The PDK used here is IHP SG13G2 with a modified .lib file: the timing, capacitance and power values were changed, while the .lef, .gds and wire RC files are unchanged. All results below are for the modified .lib, and differ from what the original PDK gives.

### src/rtl/alu_shl_result_stage.sv
// alu_shl_result_stage: DEPTH-entry result FIFO behind the shift-left ALU.
// Captures R/CF, derives ZF/NF at push time, and presents them over valid/ready.
// Ports: clk, rst (sync active-high); in_valid/in_r/in_cf/in_ready (shifter side);
// out_valid/out_r/out_cf/out_zf/out_nf/out_ready (consumer side); count (occupancy);
// clr_sticky/sticky_cf (accumulated carry).
// Optional feature: define ALU_SHL_RESULT_STICKY_CF_EN to enable sticky_cf; otherwise it reads 0.
module alu_shl_result_stage #(
  parameter int WIDTH = 5,
  parameter int DEPTH = 2
) (
  input  logic                       clk,
  input  logic                       rst,
  input  logic                       in_valid,
  input  logic [WIDTH-1:0]           in_r,
  input  logic                       in_cf,
  output logic                       in_ready,
  output logic                       out_valid,
  output logic [WIDTH-1:0]           out_r,
  output logic                       out_cf,
  output logic                       out_zf,
  output logic                       out_nf,
  input  logic                       out_ready,
  output logic [$clog2(DEPTH+1)-1:0] count,
  input  logic                       clr_sticky,
  output logic                       sticky_cf
);
  localparam int AW = $clog2(DEPTH);
  localparam int CW = $clog2(DEPTH+1);
  localparam int EW = WIDTH + 3;
  logic [EW-1:0] r_mem [DEPTH];
  logic [AW-1:0] r_wr, r_rd;
  logic [CW-1:0] r_count;
  logic          w_push, w_pop;
  logic [EW-1:0] w_head;
  assign in_ready  = r_count < CW'(DEPTH);
  assign out_valid = r_count != '0;
  assign w_push    = in_valid && in_ready;
  assign w_pop     = out_valid && out_ready;
  assign count     = r_count;
  // Entry layout: {R, CF, ZF, NF}; flags are frozen at capture.
  assign w_head = r_mem[r_rd];
  assign out_r  = out_valid ? w_head[EW-1:3] : '0;
  assign out_cf = out_valid && w_head[2];
  assign out_zf = out_valid && w_head[1];
  assign out_nf = out_valid && w_head[0];
  always_ff @(posedge clk) begin
    if (w_push) r_mem[r_wr] <= {in_r, in_cf, in_r == '0, in_r[WIDTH-1]};
  end
  // DEPTH is a power of two, so pointers wrap by natural overflow.
  always_ff @(posedge clk) begin
    if (rst) begin
      r_wr    <= '0;
      r_rd    <= '0;
      r_count <= '0;
    end else begin
      r_wr    <= w_push ? r_wr + 1'b1 : r_wr;
      r_rd    <= w_pop ? r_rd + 1'b1 : r_rd;
      r_count <= (w_push && !w_pop) ? r_count + 1'b1 :
                 (w_pop && !w_push) ? r_count - 1'b1 : r_count;
    end
  end
`ifdef ALU_SHL_RESULT_STICKY_CF_EN
  logic r_sticky;
  // A carry captured on the same edge as a clear takes priority.
  always_ff @(posedge clk) begin
    if (rst) r_sticky <= 1'b0;
    else     r_sticky <= (w_push && in_cf) ? 1'b1 : clr_sticky ? 1'b0 : r_sticky;
  end
  assign sticky_cf = r_sticky;
`else
  logic w_unused;
  assign w_unused  = clr_sticky;
  assign sticky_cf = 1'b0;
`endif
endmodule

### config.mk
export PLATFORM = ihp-sg13g2
export DESIGN_NAME = alu_shl_result_stage
export DESIGN_NICKNAME = d
export VERILOG_FILES = /design/src/rtl/alu_shl_result_stage.sv
export SDC_FILE = /design/constraint.sdc
export NUM_CORES = 1
export LEC_CHECK = 0
export BUFFER_PORTS_ARGS = -buffer_cell sg13g2_buf_2
export CORE_AREA = 24 24 87 90
export CTS_CLUSTER_DIAMETER = 120
export CTS_CLUSTER_SIZE = 5
export DETAILED_ROUTE_END_ITERATION = 10
export DIE_AREA = 0 0 111 114
export GPL_TIMING_DRIVEN = 0
export LIB_FILES = /design/modified/sg13g2_stdcell_typ_1p20V_25C.lib
export PLACE_DENSITY = 0.66
export SYNTH_ARGS = -nofsm -noshare
export SYNTH_HDL_FRONTEND = slang
export SYNTH_SLANG_ARGS = --single-unit
### constraint.sdc
create_clock -name clk -period 1.35 [get_ports clk]
set_input_delay 0.135 -clock clk [delete_from_list [all_inputs] [get_ports clk]]
set_output_delay 0.135 -clock clk [all_outputs]
set_load 0.005 [all_outputs]
### ihp-sg13g2_excerpts/config.mk
# Some lines of ihp-sg13g2/config.mk
# The design's config.mk overrides what is set with ?=.
export DONT_USE_CELLS += \
sg13g2_lgcp_1 \
sg13g2_sighold \
sg13g2_slgcp_1 \
sg13g2_dfrbp_2
export MIN_ROUTING_LAYER    ?= Metal2
export MAX_ROUTING_LAYER    ?= Metal5
### ihp-sg13g2_excerpts/tech.lef
# Some lines of ihp-sg13g2/lef/sg13g2_tech.lef
LAYER Metal2
  TYPE ROUTING ;
  DIRECTION VERTICAL ;
  PITCH 0.48 ;
  WIDTH 0.20 ;
END Metal2
LAYER Metal3
  TYPE ROUTING ;
  DIRECTION HORIZONTAL ;
  PITCH 0.42 ;
  WIDTH 0.20 ;
END Metal3
LAYER Metal4
  TYPE ROUTING ;
  DIRECTION VERTICAL ;
  PITCH 0.48 ;
  WIDTH 0.20 ;
END Metal4
LAYER Metal5
  TYPE ROUTING ;
  DIRECTION HORIZONTAL ;
  PITCH 0.42 ;
  WIDTH 0.20 ;
END Metal5
# Some lines of ihp-sg13g2/lef/sg13g2_stdcell.lef
SITE CoreSite
  CLASS CORE ;
  SIZE 0.48 BY 3.78 ;
END CoreSite
### ihp-sg13g2_excerpts/setRC.tcl
# Some lines of ihp-sg13g2/setRC.tcl
# kohm/um and pF/um, for estimates until the routed wires are extracted.
set_layer_rc -layer Metal2 -resistance 2.53519E-03 -capacitance 1.69121E-04
set_layer_rc -layer Metal3 -resistance 1.54329E-03 -capacitance 1.82832E-04
set_layer_rc -layer Metal4 -resistance 6.31424E-04 -capacitance 1.66454E-04
set_layer_rc -layer Metal5 -resistance 6.84051E-04 -capacitance 8.57431E-05
set_wire_rc -signal -resistance 2.07259E-03 -capacitance 1.73072E-04
set_wire_rc -clock -resistance 2.48603E-03 -capacitance 1.44812E-04
### ihp-sg13g2_excerpts/modified/cells.lib
/* Modified .lib (not the original IHP SG13G2 values) */
/* An excerpt, not the whole library; the values are the modified ones that the flow read. Cells:
   for some kinds of gate, the type with the most total area after synthesis of the first run. It
   also covers part of the worst setup path after synthesis of the first run. Some of that path's
   arcs have their delay table, with only the index points near the path's slews and loads. Where
   several tables fit an arc's edges, the slowest sets its delay; tables that set no delay on this
   path are left out. The other tables are samples, cut to their first index points. Other cells,
   attributes and tables are omitted. */
/* /design/modified/sg13g2_stdcell_typ_1p20V_25C.lib (modified) */
library (sg13g2_stdcell_typ_1p20V_25C) {
  delay_model : table_lookup;
  capacitive_load_unit (1,pf);
  leakage_power_unit : "1pW";
  time_unit : "1ns";
  voltage_unit : "1V";
  input_threshold_pct_fall : 50;
  input_threshold_pct_rise : 50;
  nom_voltage : 1.2;
  output_threshold_pct_fall : 50;
  output_threshold_pct_rise : 50;
  slew_lower_threshold_pct_fall : 20;
  slew_lower_threshold_pct_rise : 20;
  slew_upper_threshold_pct_fall : 80;
  slew_upper_threshold_pct_rise : 80;
  power_lut_template (POWER_7x7ds1) {
    variable_1 : input_transition_time;
    variable_2 : total_output_net_capacitance;
  }
  lu_table_template (TIMING_DELAY_7x7ds1) {
    variable_1 : input_net_transition;
    variable_2 : total_output_net_capacitance;
  }
  power_lut_template (passive_POWER_7x1ds1) {
    variable_1 : input_transition_time;
  }
  cell (sg13g2_a21oi_1) {
    area : 9.072;
    cell_leakage_power : 92.7264;
    pin (Y) {
      direction : "output";
      function : "!((A1*A2)+B1)";
      max_capacitance : 0.3;
      timing () {
        related_pin : "A1";
        timing_sense : negative_unate;
        timing_type : combinational;
        cell_rise (TIMING_DELAY_7x7ds1) {
          index_1 ("0.0186, 0.0966, 0.174");
          index_2 ("0.001, 0.0234");
          values ( \
            "0.0867839, 0.330601", \
            "0.134398, 0.39065", \
            "0.160463, 0.441136" \
          );
        }
      }
      internal_power () {
        related_pin : "B1";
        rise_power (POWER_7x7ds1) {
          index_1 ("0.0186, 0.0966, 0.174");
          index_2 ("0.001, 0.0234, 0.039");
          values ( \
            "0.00119058, 0.00142813, 0.00140621", \
            "0.00115902, 0.00129601, 0.0013215", \
            "0.00124078, 0.00125537, 0.00128696" \
          );
        }
      }
    }
    pin (A1) {
      direction : "input";
      capacitance : 0.00343587;
      rise_capacitance : 0.00340395;
      fall_capacitance : 0.00346779;
    }
    pin (A2) {
      direction : "input";
      capacitance : 0.00347642;
      rise_capacitance : 0.00352923;
      fall_capacitance : 0.0034236;
    }
    pin (B1) {
      direction : "input";
      capacitance : 0.00328125;
      rise_capacitance : 0.00336163;
      fall_capacitance : 0.00320088;
    }
  }
  cell (sg13g2_buf_1) {
    area : 7.2576;
    cell_leakage_power : 76.1187;
    pin (X) {
      direction : "output";
      function : "A";
      max_capacitance : 0.3;
      timing () {
        related_pin : "A";
        timing_sense : positive_unate;
        timing_type : combinational;
        cell_rise (TIMING_DELAY_7x7ds1) {
          index_1 ("0.0186, 0.0966, 0.174");
          index_2 ("0.001, 0.0234");
          values ( \
            "0.0596411, 0.138378", \
            "0.0995692, 0.179074", \
            "0.124546, 0.204935" \
          );
        }
      }
    }
    pin (A) {
      direction : "input";
      capacitance : 0.002535;
      rise_capacitance : 0.00256786;
      fall_capacitance : 0.00250214;
    }
  }
  cell (sg13g2_dfrbpq_1) {
    area : 48.9888;
    cell_leakage_power : 668.776;
    pin (Q) {
      direction : "output";
      function : "IQ";
      max_capacitance : 0.3;
      timing () {
        related_pin : "CLK";
        timing_sense : non_unate;
        timing_type : rising_edge;
        cell_fall (TIMING_DELAY_7x7ds1) {
          index_1 ("0.0186, 0.0966");
          index_2 ("0.0234, 0.039, 0.0648");
          values ( \
            "0.232121, 0.270541, 0.333953", \
            "0.274007, 0.312579, 0.375958" \
          );
        }
      }
    }
    pin (CLK) {
      direction : "input";
      capacitance : 0.00290816;
      rise_capacitance : 0.00311782;
      fall_capacitance : 0.00266357;
      internal_power () {
        rise_power (passive_POWER_7x1ds1) {
          index_1 ("0.0186, 0.0966, 0.174");
          values ( \
            "0.00651761, 0.00628969, 0.00630527" \
          );
        }
      }
    }
    pin (D) {
      direction : "input";
      capacitance : 0.0014906;
      rise_capacitance : 0.00148001;
      fall_capacitance : 0.00150121;
    }
    pin (RESET_B) {
      direction : "input";
      capacitance : 0.00534099;
      rise_capacitance : 0.00535142;
      fall_capacitance : 0.0053323;
    }
    ff (IQ,IQN) {
      clear : "RESET_B'";
      clocked_on : "CLK";
      next_state : "D";
    }
  }
  cell (sg13g2_inv_1) {
    area : 5.4432;
    cell_leakage_power : 54.1828;
    pin (Y) {
      direction : "output";
      function : "!(A)";
      max_capacitance : 0.3;
      timing () {
        related_pin : "A";
        timing_sense : negative_unate;
        timing_type : combinational;
        cell_rise (TIMING_DELAY_7x7ds1) {
          index_1 ("0.0186, 0.0966");
          index_2 ("0.001, 0.0234");
          values ( \
            "0.0312583, 0.129043", \
            "0.0605468, 0.193616" \
          );
        }
      }
    }
    pin (A) {
      direction : "input";
      capacitance : 0.00346961;
      rise_capacitance : 0.00353223;
      fall_capacitance : 0.00340701;
    }
  }
  cell (sg13g2_mux2_1) {
    area : 18.144;
    cell_leakage_power : 234.022;
    pin (X) {
      direction : "output";
      function : "(!S*A0)+(S*A1)";
      max_capacitance : 0.3;
      timing () {
        related_pin : "S";
        timing_sense : negative_unate;
        timing_type : combinational;
        when : "(A0 * !A1)";
        cell_fall (TIMING_DELAY_7x7ds1) {
          index_1 ("0.174, 0.3294, 0.6408");
          index_2 ("0.001, 0.0234");
          values ( \
            "0.367205, 0.492391", \
            "0.425186, 0.55055", \
            "0.509992, 0.635402" \
          );
        }
      }
      internal_power () {
        related_pin : "S";
        rise_power (POWER_7x7ds1) {
          index_1 ("0.0186, 0.0966");
          index_2 ("0.001, 0.0234");
          values ( \
            "0.0058999, 0.00614729", \
            "0.00584053, 0.00607537" \
          );
        }
      }
    }
    pin (A0) {
      direction : "input";
      capacitance : 0.00272494;
      rise_capacitance : 0.00276655;
      fall_capacitance : 0.00268332;
    }
    pin (A1) {
      direction : "input";
      capacitance : 0.00282692;
      rise_capacitance : 0.00286836;
      fall_capacitance : 0.00278547;
    }
    pin (S) {
      direction : "input";
      capacitance : 0.0049493;
      rise_capacitance : 0.00499466;
      fall_capacitance : 0.00490395;
    }
  }
  cell (sg13g2_nand2b_1) {
    area : 9.072;
    cell_leakage_power : 101.608;
    pin (Y) {
      direction : "output";
      function : "!(!A_N*B)";
      max_capacitance : 0.3;
    }
    pin (A_N) {
      direction : "input";
      capacitance : 0.00325116;
      rise_capacitance : 0.00329454;
      fall_capacitance : 0.00320778;
    }
    pin (B) {
      direction : "input";
      capacitance : 0.00438679;
      rise_capacitance : 0.00455838;
      fall_capacitance : 0.00421521;
    }
  }
  cell (sg13g2_nand2b_2) {
    area : 14.5152;
    pin (Y) {
      direction : "output";
      function : "!(!A_N*B)";
      max_capacitance : 0.6;
      timing () {
        related_pin : "A_N";
        timing_sense : positive_unate;
        timing_type : combinational;
        cell_fall (TIMING_DELAY_7x7ds1) {
          index_1 ("0.0186, 0.0966, 0.174");
          index_2 ("0.001, 0.0468, 0.078");
          values ( \
            "0.115373, 0.257879, 0.349314", \
            "0.16767, 0.310484, 0.402037", \
            "0.203498, 0.34807, 0.439656" \
          );
        }
      }
    }
    pin (A_N) {
      direction : "input";
      capacitance : 0.00318954;
      rise_capacitance : 0.00323653;
      fall_capacitance : 0.00314256;
    }
    pin (B) {
      direction : "input";
      capacitance : 0.00814271;
      rise_capacitance : 0.00827715;
      fall_capacitance : 0.00800826;
    }
  }
  cell (sg13g2_nor2_1) {
    area : 7.2576;
    cell_leakage_power : 59.7049;
    pin (Y) {
      direction : "output";
      function : "!(A+B)";
      max_capacitance : 0.3;
    }
    pin (A) {
      direction : "input";
      capacitance : 0.00410492;
      rise_capacitance : 0.00406644;
      fall_capacitance : 0.00414339;
    }
    pin (B) {
      direction : "input";
      capacitance : 0.00394073;
      rise_capacitance : 0.00404024;
      fall_capacitance : 0.00384121;
    }
  }
  cell (sg13g2_nor2_2) {
    area : 10.8864;
    pin (Y) {
      direction : "output";
      function : "!(A+B)";
      max_capacitance : 0.3;
      timing () {
        related_pin : "B";
        timing_sense : negative_unate;
        timing_type : combinational;
        cell_rise (TIMING_DELAY_7x7ds1) {
          index_1 ("0.0186, 0.0966, 0.174");
          index_2 ("0.001, 0.0234, 0.039, 0.0648");
          values ( \
            "0.0577733, 0.18473, 0.269653, 0.408755", \
            "0.0959479, 0.24783, 0.334661, 0.474737", \
            "0.115592, 0.3006, 0.395111, 0.539045" \
          );
        }
      }
    }
    pin (A) {
      direction : "input";
      capacitance : 0.00783448;
      rise_capacitance : 0.00777276;
      fall_capacitance : 0.0078962;
    }
    pin (B) {
      direction : "input";
      capacitance : 0.00756583;
      rise_capacitance : 0.00776401;
      fall_capacitance : 0.00736764;
    }
  }
  cell (sg13g2_o21ai_1) {
    area : 9.072;
    cell_leakage_power : 162.099;
    pin (Y) {
      direction : "output";
      function : "!((A1+A2)*B1)";
      max_capacitance : 0.3;
      timing () {
        related_pin : "A1";
        timing_sense : negative_unate;
        timing_type : combinational;
        cell_rise (TIMING_DELAY_7x7ds1) {
          index_1 ("0.0186, 0.0966, 0.174");
          index_2 ("0.001, 0.0234, 0.039");
          values ( \
            "0.0795414, 0.266116, 0.393871", \
            "0.113464, 0.304678, 0.43277", \
            "0.135522, 0.33768, 0.466241" \
          );
        }
      }
    }
    pin (A1) {
      direction : "input";
      capacitance : 0.00367499;
      rise_capacitance : 0.00377596;
      fall_capacitance : 0.00357402;
    }
    pin (A2) {
      direction : "input";
      capacitance : 0.00364125;
      rise_capacitance : 0.00384502;
      fall_capacitance : 0.00343749;
    }
    pin (B1) {
      direction : "input";
      capacitance : 0.0034985;
      rise_capacitance : 0.00359659;
      fall_capacitance : 0.00340041;
    }
  }
  cell (sg13g2_tiehi) {
    area : 7.2576;
    cell_leakage_power : 37.743;
    pin (L_HI) {
      direction : "output";
      function : "1";
    }
  }
  cell (sg13g2_xor2_1) {
    area : 14.5152;
    cell_leakage_power : 140.461;
    pin (X) {
      direction : "output";
      function : "(A^B)";
      max_capacitance : 0.3;
      timing () {
        related_pin : "A";
        timing_sense : non_unate;
        timing_type : combinational;
        cell_rise (TIMING_DELAY_7x7ds1) {
          index_1 ("0.0186, 0.0966, 0.174");
          index_2 ("0.001, 0.0234");
          values ( \
            "0.100422, 0.326041", \
            "0.149351, 0.382642", \
            "0.179293, 0.430287" \
          );
        }
      }
    }
    pin (A) {
      direction : "input";
      capacitance : 0.00666451;
      rise_capacitance : 0.00674383;
      fall_capacitance : 0.00658518;
    }
    pin (B) {
      direction : "input";
      capacitance : 0.00595731;
      rise_capacitance : 0.00605145;
      fall_capacitance : 0.00586316;
    }
  }
}
Results with the modified .lib:
### Cells and area after synthesis of the first run, for the excerpt's cell types

Cells by type
* dfrbpq_1: count 19, total area 930.8 sq um
* mux2_1: count 14, total area 254.0 sq um
* a21oi_1: count 8, total area 72.6 sq um
* nand2b_1: count 8, total area 72.6 sq um
* nor2_1: count 5, total area 36.3 sq um
* buf_1: count 4, total area 29.0 sq um
* xor2_1: count 2, total area 29.0 sq um
* o21ai_1: count 2, total area 18.1 sq um
* nand2b_2: count 1, total area 14.5 sq um
* inv_1: count 2, total area 10.9 sq um
* nor2_2: count 1, total area 10.9 sq um
* tiehi: count 1, total area 7.3 sq um
* types not in the excerpt (7): count 15, total area 136.0 sq um
* total: count 82, total area 1622.0 sq um

### Worst setup path after synthesis of the first run, arc by arc

Ideal clock, no wire load.

* path type: flip-flop to flip-flop
* clock arrival at the launching flip-flop: 0.0000 ns

Arc by arc
* dfrbpq_1: timing arc CLK -> Q, edges rise -> fall, slew at the input 0.0000 ns, output load 0.0260 pF, arc delay 0.2286 ns
* nand2b_2: timing arc A_N -> Y, edges fall -> fall, slew at the input 0.0960 ns, output load 0.0159 pF, arc delay 0.2138 ns
* nor2_2: timing arc B -> Y, edges fall -> rise, slew at the input 0.0857 ns, output load 0.0350 pF, arc delay 0.3032 ns
* mux2_1: timing arc S -> X, edges rise -> fall, slew at the input 0.3039 ns, output load 0.0015 pF, arc delay 0.4185 ns

* data arrival time: 1.1641 ns
* data required time: 1.2031 ns
* slack: 0.0390 ns

Results with the modified .lib:
==> results of run 1 <==
## how the worst min path moves through the flow
stage,to,slack [ns],cells after the start
2_1_floorplan,count[0],0.21,1
3_3_place_gp,count[0],0.37,2
3_5_place_dp,count[0],0.37,2
4_1_cts,count[0],0.11,2
5_1_grt,count[0],0.11,2
6_report,count[0],0.11,2
## synthesized netlist by cell type (all sizes together) (2+ instances only)
master and instances:
buf 4, o21ai 2, nor2b 3, nand2b 9, dfrbpq 19, a21oi 8
nand2 7, nor2 6, inv 2, xor2 2, mux2 15
## per-layer routing
layer   vias to the layer above  part of all wire [%]  routed length (um)  GRT usage (%)
Metal5                        -                     0                   0              0
Metal4                        0                  0.85                  25              0
Metal3                        6                    45                1330           5.54
Metal2                      251                    54                1590           9.26
Metal1                      367                     -                   -              -
## stage by stage
step | power [mW] | setup TNS [ns] | setup slack [ns]
6_report | 0.918 | 0 | 0.100
5_1_grt | 0.986 | 0 | 0.0123
4_1_cts | 0.929 | -0.00275 | -0.00275
3_5_place_dp | 0.712 | -2.43 | -0.292
3_3_place_gp | 0.704 | -1.73 | -0.181
2_1_floorplan | 0.648 | 0 | 0.0390
## power by group through the flow
stage | Clock (mW) | Combinational (mW) | Sequential (mW)
2_1_floorplan | 0 | 0.0904 | 0.558
3_3_place_gp | 0 | 0.138 | 0.566
3_5_place_dp | 0 | 0.141 | 0.570
4_1_cts | 0.209 | 0.156 | 0.564
5_1_grt | 0.237 | 0.179 | 0.570
6_report | 0.199 | 0.158 | 0.562
## repair_timing
item	4_1_cts	5_1_grt
pin swaps	3	1
gates resized for setup	9	3
setup buffers	5	1
setup endpoints to repair	17	14
hold endpoints to repair	0	0
gates cloned	0	0
## critical path, cell delays in order, from the launching register on
cell and delay, ns:
dfrbpq_2 0.25, buf_1 0.15, nand2b_1 0.17, a21oi_2 0.17
buf_2 0.14
## state kept, by name, indices dropped and copies added (netlist names), named ones only
name,cells
r_wr,1
count,2
r_mem,14
r_rd,1
## cell families (layout without fill, tap and decap cells)
group                  Yosys count  count (layout)  synth area share, %
AND/OR/NAND/NOR                 27              27                 14.3
flip-flops                      19              19                 57.4
multiplexers                    15              15                 16.9
AO/OA/AOI/OAI                   11              11                 6.26
buffers and inverters            6              38                 2.46
other                            2              20                0.895
XOR/XNOR                         2               2                 1.79
## area by class of cell
type                       instances  area [um2]  share of cell area [%]
timing repair buffer              28         276                    13.1
sequential                        19         936                    44.6
multi-input combinational         55         660                    31.5
clock buffer                       6        54.4                    2.59
tie                               20         145                    6.91
buffer                             2        16.3                   0.778
inverter                           2        10.9                   0.519
==> run summary, run 1 <==
I/O pin count: 24
WS Path Type: flip-flop to output pin
IR drop worst, VDD: 3100 uV
worst-margin pin slew: 0.255 ns
H-tree depth: 2
power density over the cells: 437 mW/mm2
Max Clk Rate: 800 MHz
mapped cell area: 0.00162 mm2
worst-case clock buffer depth: 2
first-pass GRT wire length: 4560 um
# nets final: 144
arrival time worst endpoint: 1.11 ns
crit path capture: out_r[2]
fraction of layout cells with a size suffix above 1: 31.8%
Starting Density: 42.7%
Reg clk slew, reported paths: 0.07 ns
synthesized instance count: 82
cell count of the worst reg-to-reg path: 4
RSZ-0062 raised after global routing: no
synth warn: 1
synth top area cells: dfrbpq_1, mux2_1, a21oi_1
count of final setup violators: 0
Hold Crit Start: rst
CP max FO: 4
Worst EP required: 1.22 ns
Net Sw Frac: 26.4%
largest net degree at the start of global routing: 9
Slew HR: 89.8%
Area after DPL: 0.00195 mm2
fillers: 230
number of I/O port buffers: 21
synthesized area per cell: 19.8 um2
placed insts: 122
NetSw: 243 uW
Reg power frac: 61.2%
worst skew pair latency: 0.24 ns
die area: 0.0127 mm2
Yosys cell types: 19
reg2reg start: count[1]
initial antenna violation count: 0
Leak: 83.0 nW
final instance area: 0.00210 mm2
row count: 16
Max-Cap Viols: 0
Tapcells: 0
hold_ws: 0.109 ns
Critical Path Start Type: flip-flop
status: finished clean
DRT iter0 DRCs: 36
Layout area overhead: 29.4%
number of global-route vias before repair: 702
Synth top area share: 57.4%
capturing point of the worst reg2reg path: r_mem[0][4]
Hold Vio Cnt, Final: 0
diode count: 0
Seq cells post-synth: 19
via count of the routed design: 624
hold buffers post-CTS: 0
period utilisation layout: 92.6%
clock sinks: 19
total iterations of the first detailed-routing run: 4
Critical Path End Type: output pin
Worst R2R Setup Slack: 0.13 ns
clock root buffer: buf_2
HPWL after DPL: 2270 um
Core ar.: 0.00380 mm2
Post-synth top flop: dfrbpq_1
Logic pwr share: 17.2%
Worst Hold Class: input port to flip-flop
fin. max-slew vios: 0
clock share of power: 21.7%
P_int: 675 uW
total track usage: 3.57%
final core occ: 55.2%
max-fanout violation count: 0
most frequent cells in the layout: buf_2, tiehi, dfrbpq_1
ANT nets after route: 0
dominant cell type by area after synthesis: dfrbpq_1
gr ovfl total: 0
vias per cell: 4.73
chip height: 114 um
DRC violations left: 0
commonest non-fill, non-tap cell in the layout: buf_2
width of the die: 111 um
gpl congestion: 0.492
sequential-to-total area share from yosys stat: 57.4%
clock skew: 0.00344 ns
Total Routed Length: 2940 um
non-filler cells in the finished layout: 132
Avg WL per Cell: 22.3 um
CTS buffer count: 5
Final min period: 1.25 ns
CTS tree: built
No activity file was read; power rests on OpenSTA's default activity.
==> inputs of run 2 (changes only) <==
--- a/config.mk
+++ b/config.mk
@@ -13,6 +13,7 @@
 export DIE_AREA = 0 0 111 114
 export GPL_TIMING_DRIVEN = 0
 export LIB_FILES = /design/modified/sg13g2_stdcell_typ_1p20V_25C.lib
+export MAX_ROUTING_LAYER = Metal4
 export PLACE_DENSITY = 0.66
 export SYNTH_ARGS = -nofsm -noshare
 export SYNTH_HDL_FRONTEND = slang
Results with the modified .lib:
==> run 2 against run 1 <==
Against the previous run:
- sequential power is essentially flat
- design area unchanged
- critical path depth stayed put
- largest power group unchanged
- hold slack better by 0.0010 ns
- power fell by 0.18%
- routed wire length fell by 0.41%
- utilization stayed put
- clock power barely moved
- flip-flop and latch count stayed put
- clock-buffer cell count stayed put
- clock skew is essentially flat
==> run summary, run 2 (synthesis results as in run 1) <==
Hold Crit Start: rst (unchanged)
HPWL after DPL: 2270 um (unchanged)
Setup TNS: 0 ns (unchanged)
Total Routed Length: 2930 um (was 2940 um)
Core ar.: 0.00380 mm2 (unchanged)
CTS buffer count: 5 (unchanged)
Worst EP required: 1.22 ns (about the same)
number of global-route vias before repair: 719 (was 702)
H-tree depth: 2 (unchanged)
Area after DPL: 0.00195 mm2 (unchanged)
Final min period: 1.23 ns (was 1.25 ns)
vias per cell: 4.73 (unchanged)
Max Clk Rate: 812 MHz (was 800 MHz)
placed insts: 122 (unchanged)
WS Path Type: flip-flop to output pin (unchanged)
DRT iter0 DRCs: 24 (was 36)
first-pass GRT wire length: 4540 um (was 4560 um)
ANT nets after route: 0 (unchanged)
Total Power: 916 uW (was 918 uW)
arrival time worst endpoint: 1.10 ns (was 1.11 ns)
final instance area: 0.00210 mm2 (unchanged)
Slew HR: 89.9% (was 89.8%)
number of I/O port buffers: 21 (unchanged)
Setup WS pre-CTS: -0.292 ns (unchanged)
width of the die: 111 um (unchanged)
IR drop worst, VDD: 3100 uV (about the same)
initial antenna violation count: 0 (unchanged)
Starting Density: 42.7% (unchanged)
Final WS setup: 0.118 ns (was 0.100 ns)
max reg flops: 14 (unchanged)
Worst Hold Class: input port to flip-flop (unchanged)
worst hold endpoint: count[0] (unchanged)
Critical Path End Type: output pin (unchanged)
Biggest register: r_mem (unchanged)
max-fanout violation count: 0 (unchanged)
clock skew: 0.00358 ns (was 0.00344 ns)
Leak: 83.0 nW (unchanged)
count of final setup violators: 0 (unchanged)
period utilisation layout: 91.2% (was 92.6%)
die area: 0.0127 mm2 (unchanged)
row count: 16 (unchanged)
CP max FO: 4 (unchanged)
capturing point of the worst reg2reg path: r_mem[0][4] (unchanged)
WHS Path Cells: 2 (unchanged)
most frequent cells in the layout: buf_2, tiehi, dfrbpq_1 (unchanged)
clock sinks: 19 (unchanged)
I/O pin count: 24 (unchanged)
total track usage: 4.97% (was 3.57%)
Worst R2R Setup Slack: 0.13 ns (about the same)
Hold Vio Cnt, Final: 0 (unchanged)
final core occ: 55.2% (unchanged)
fillers: 230 (unchanged)
Critical Path Start Type: flip-flop (unchanged)
fraction of layout cells with a size suffix above 1: 31.8% (unchanged)
hold_ws: 0.110 ns (was 0.109 ns)
# nets final: 144 (unchanged)
Tapcells: 0 (unchanged)
via count of the routed design: 624 (unchanged)
worst-margin pin slew: 0.254 ns (was 0.255 ns)
chip height: 114 um (unchanged)
non-filler cells in the finished layout: 132 (unchanged)
power density over the cells: 437 mW/mm2 (about the same)
worst-case clock buffer depth: 2 (unchanged)
commonest non-fill, non-tap cell in the layout: buf_2 (unchanged)
Avg WL per Cell: 22.2 um (was 22.3 um)
Layout area overhead: 29.4% (unchanged)
CTS tree: built (unchanged)
worst skew pair latency: 0.24 ns (about the same)
Reg clk slew, reported paths: 0.07 ns (about the same)
diode count: 0 (unchanged)
fin. max-slew vios: 0 (unchanged)
RSZ-0062 raised after global routing: no (unchanged)
status: finished clean (unchanged)
largest net degree at the start of global routing: 9 (unchanged)
gr ovfl total: 0 (unchanged)
total iterations of the first detailed-routing run: 4 (unchanged)
hold buffers post-CTS: 0 (unchanged)
gpl congestion: 0.605 (was 0.492)
clock root buffer: buf_2 (unchanged)
Max-Cap Viols: 0 (unchanged)
reg2reg start: count[1] (unchanged)
DRC violations left: 0 (unchanged)
cell count of the worst reg-to-reg path: 4 (unchanged)
-- run 2: cell counts in the layout (fill, tap and decap cells not counted) --
No cell type changed its count.
-- run 2: layer usage --
layer	wire length, um	global-route usage [%]	up-vias
Metal1	-	-	367
Metal2	1580	9.10	251
Metal3	1320	5.60	6
Metal4	27	0	0
Metal5	0	-	-
-- run 2: worst max path at each step --
stage	slack, ns	endpoint	start	depth (start not counted)
floorplan	0.04	r_mem[0][1]	count[1]	3
global placement	-0.18	out_r[4]	count[1]	4
detailed placement	-0.29	out_r[4]	count[1]	4
finish	0.12	out_r[2]	flip-flop	4
CTS	-0.003	out_r[4]	count[1]	5
global route	0.01	out_cf	flip-flop	4
-- run 2: report_power, final --
| group | internal [mW] | total, mW | switching [mW] |
|---|---|---|---|
| registers | 0.520 | 0.561 | 0.0411 |
| clock network | 0.0759 | 0.198 | 0.122 |
| logic | 0.0793 | 0.157 | 0.0773 |
-- run 2: repair_timing --
| action | 4_1_cts | 5_1_grt |
|---|---|---|
| pin swaps | 3 | 1 |
| gates resized for setup | 9 | 3 |
| endpoints found under the setup margin | 17 | 14 |
| setup buffers | 5 | 1 |
-- run 2: critical path, cell delays in order, from the launching register on --
cell	delay [ns]
dfrbpq_2	0.25
buf_1	0.14
nand2b_1	0.17
a21oi_2	0.17
buf_2	0.13
-- run 2: cell type report --
cell class / instances / area [um2] / share of cell area, %
plain buffers: 2 / 16.3 / 0.778
clock buffers: 6 / 54.4 / 2.59
inverters: 2 / 10.9 / 0.519
multi-input cells: 55 / 660 / 31.5
flip-flops and latches: 19 / 936 / 44.6
tie cells: 20 / 145 / 6.91
repair buffers: 28 / 276 / 13.1
==> inputs of run 3 (changes only) <==
--- a/config.mk
+++ b/config.mk
@@ -11,7 +11,6 @@
 export CTS_CLUSTER_SIZE = 5
 export DETAILED_ROUTE_END_ITERATION = 10
 export DIE_AREA = 0 0 111 114
-export GPL_TIMING_DRIVEN = 0
 export LIB_FILES = /design/modified/sg13g2_stdcell_typ_1p20V_25C.lib
 export MAX_ROUTING_LAYER = Metal4
 export PLACE_DENSITY = 0.66
Results with the modified .lib:
==> run 3 against run 2 <==
Against the previous run:
- critical path depth unchanged
- first-iteration DRC count down 17%
- final cell count down 0.76%
- clock power about the same
- non-clock buffer count down 1
- maximum frequency down 3.0%
- largest power group unchanged
- hold slack better by 0.013 ns
- routed wire length down 1.4%
- clock skew down 0.00062 ns
- power up 0.29%
- via count up 5.9%
- critical path type is now flip-flop to flip-flop
==> run summary, run 3 (synthesis results as in run 1) <==
fin. max-slew vios: 0 (unchanged)
DRC violations left: 0 (unchanged)
ANT nets after route: 0 (unchanged)
status: finished clean (unchanged)
Starting Density: 42.7% (unchanged)
initial antenna violation count: 0 (unchanged)
arrival time worst endpoint: 1.37 ns (was 1.10 ns)
routed wl Metal3: 1310 um (was 1320 um)
CTS buffer count: 5 (unchanged)
Logic pwr share: 17.1% (about the same)
Critical Path Start Type: flip-flop (unchanged)
I/O pin count: 24 (unchanged)
Total Routed Length: 2890 um (was 2930 um)
Total Power: 919 uW (was 916 uW)
non-filler cells in the finished layout: 131 (was 132)
Top Layer Used: Metal4 (unchanged)
most frequent cells in the layout: buf_2, tiehi, dfrbpq_1 (unchanged)
fraction of layout cells with a size suffix above 1: 32.1% (was 31.8%)
worst-case clock buffer depth: 2 (unchanged)
max-fanout violation count: 0 (unchanged)
# nets final: 143 (was 144)
width of the die: 111 um (unchanged)
fillers: 222 (was 230)
H-tree depth: 2 (unchanged)
Metal2 wire length: 1560 um (was 1580 um)
chip height: 114 um (unchanged)
Critical-path top delay cell: mux2_1 (was dfrbpq_2)
IR drop worst, VDD: 1710 uV (was 3100 uV)
NetSw: 245 uW (was 241 uW)
Core ar.: 0.00380 mm2 (unchanged)
via count of the routed design: 661 (was 624)
number of I/O port buffers: 21 (unchanged)
HPWL after DPL: 2230 um (was 2270 um)
largest net degree at the start of global routing: 9 (unchanged)
clock sinks: 19 (unchanged)
first-pass GRT wire length: 4610 um (was 4540 um)
WS Path Type: flip-flop to flip-flop (was flip-flop to output pin)
vias per cell: 5.05 (was 4.73)
Area after DPL: 0.00195 mm2 (about the same)
Hold Vio Cnt, Final: 0 (unchanged)
register area: 934 um2 (was 936 um2)
Multi-input gate area: 666 um2 (was 660 um2)
commonest non-fill, non-tap cell in the layout: buf_2 (unchanged)
Max-Cap Viols: 0 (unchanged)
Avg WL per Cell: 22.0 um (was 22.2 um)
clock skew: 0.00296 ns (was 0.00358 ns)
P_int: 674 uW (was 675 uW)
hold_ws: 0.123 ns (was 0.110 ns)
Final min period: 1.27 ns (was 1.23 ns)
Slew HR: 89.8% (was 89.9%)
diode count: 0 (unchanged)
CP max FO: 7 (was 4)
Leak: 84.1 nW (was 83.0 nW)
WL Metal4: 15 um (was 27 um)
total iterations of the first detailed-routing run: 4 (unchanged)
placed insts: 122 (unchanged)
Layout area overhead: 29.3% (was 29.4%)
row count: 16 (unchanged)
worst-margin pin slew: 0.256 ns (was 0.254 ns)
Setup TNS: 0 ns (unchanged)
CTS tree: built (unchanged)
period utilisation layout: 94.1% (was 91.2%)
Critical Path End Type: flip-flop (was output pin)
power density over the cells: 438 mW/mm2 (was 437 mW/mm2)
hold buffers post-CTS: 0 (unchanged)
Worst EP required: 1.45 ns (was 1.22 ns)
Reg power frac: 61.0% (was 61.3%)
clock share of power: 21.9% (was 21.6%)
worst skew pair latency: 0.24 ns (about the same)
crit path buf inv count: 1 (was 2)
Worst Hold Class: input port to flip-flop (unchanged)
count of final setup violators: 0 (unchanged)
total track usage: 4.89% (was 4.97%)
gr ovfl total: 0 (unchanged)
gpl congestion: 0.605 (about the same)
DRT iter0 DRCs: 20 (was 24)
number of global-route vias before repair: 736 (was 719)
Net Sw Frac: 26.7% (was 26.3%)
critical path, cell by cell: nand2b_2 -> nor2_2 -> buf_4 -> mux2_1 (was buf_1 -> nand2b_1 -> a21oi_2 -> buf_2)
Tapcells: 0 (unchanged)
max reg flops: 14 (unchanged)
Largest stage delay, worst path: 0.33 ns (was 0.25 ns)
die area: 0.0127 mm2 (unchanged)
Worst path top cell family by delay: simple AND/OR/NAND/NOR gates (was buffers and inverters)
clock root buffer: buf_2 (unchanged)
Max Clk Rate: 788 MHz (was 812 MHz)
final instance area: 0.00210 mm2 (about the same)
Biggest register: r_mem (unchanged)
Reg clk slew, reported paths: 0.07 ns (about the same)
[run 3: final cells by class]
cell class	count	share of cell area, %
Clock buffer	6	2.60
Inverter	2	0.519
Multi-Input combinational cell	55	31.7
Sequential cell	19	44.6
Tie cell	20	6.92
Timing Repair Buffer	29	13.7
[run 3: path summary, 6_finish.rpt]
kind	start	to	slack (ns)	cells after the start
worst max-delay path	count[1]	r_mem[0][3]	0.08	4
worst min-delay path	rst	count[0]	0.12	2
worst max register to register	count[1]	r_mem[0][3]	0.08	4
worst min register to register	r_mem[0][1]	r_mem[0][1]	0.47	1
[run 3: power by group through the flow]
stage	logic, mW	clock network, mW	registers [mW]
5_1_grt	0.179	0.238	0.568
4_1_cts	0.146	0.211	0.562
2_1_floorplan	0.0904	0	0.558
6_report	0.157	0.201	0.561
3_3_place_gp	0.136	0	0.569
3_5_place_dp	0.141	0	0.571
[run 3: timing repair]
item / in CTS / in global routing
gates resized for setup: 4 / 9
setup endpoints to repair: 15 / 16
pin swaps: 1 / 1
setup buffers: 1 / 2
[run 3: per-stage QoR]
stage | util (%) | worst slack (ns)
after floorplan | - | 0.0390
after global placement | 51.4 | -0.0304
after detailed placement | 51.4 | -0.0946
after CTS | 53.6 | 0.0355
after global routing | 55.2 | -0.00449
final | 55.2 | 0.0802
[run 3: layer usage]
| layer | GRT usage [%] | vias to the layer above |
|---|---|---|
| Metal1 | - | 365 |
| Metal2 | 8.60 | 290 |
| Metal3 | 5.77 | 6 |
| Metal4 | 0 | 0 |
| Metal5 | - | - |
[run 3: worst register-to-register path: stages (launching register included)]
cell	delay, ns
dfrbpq_1	0.26
nand2b_2	0.22
nor2_2	0.14
buf_4	0.19
mux2_1	0.33
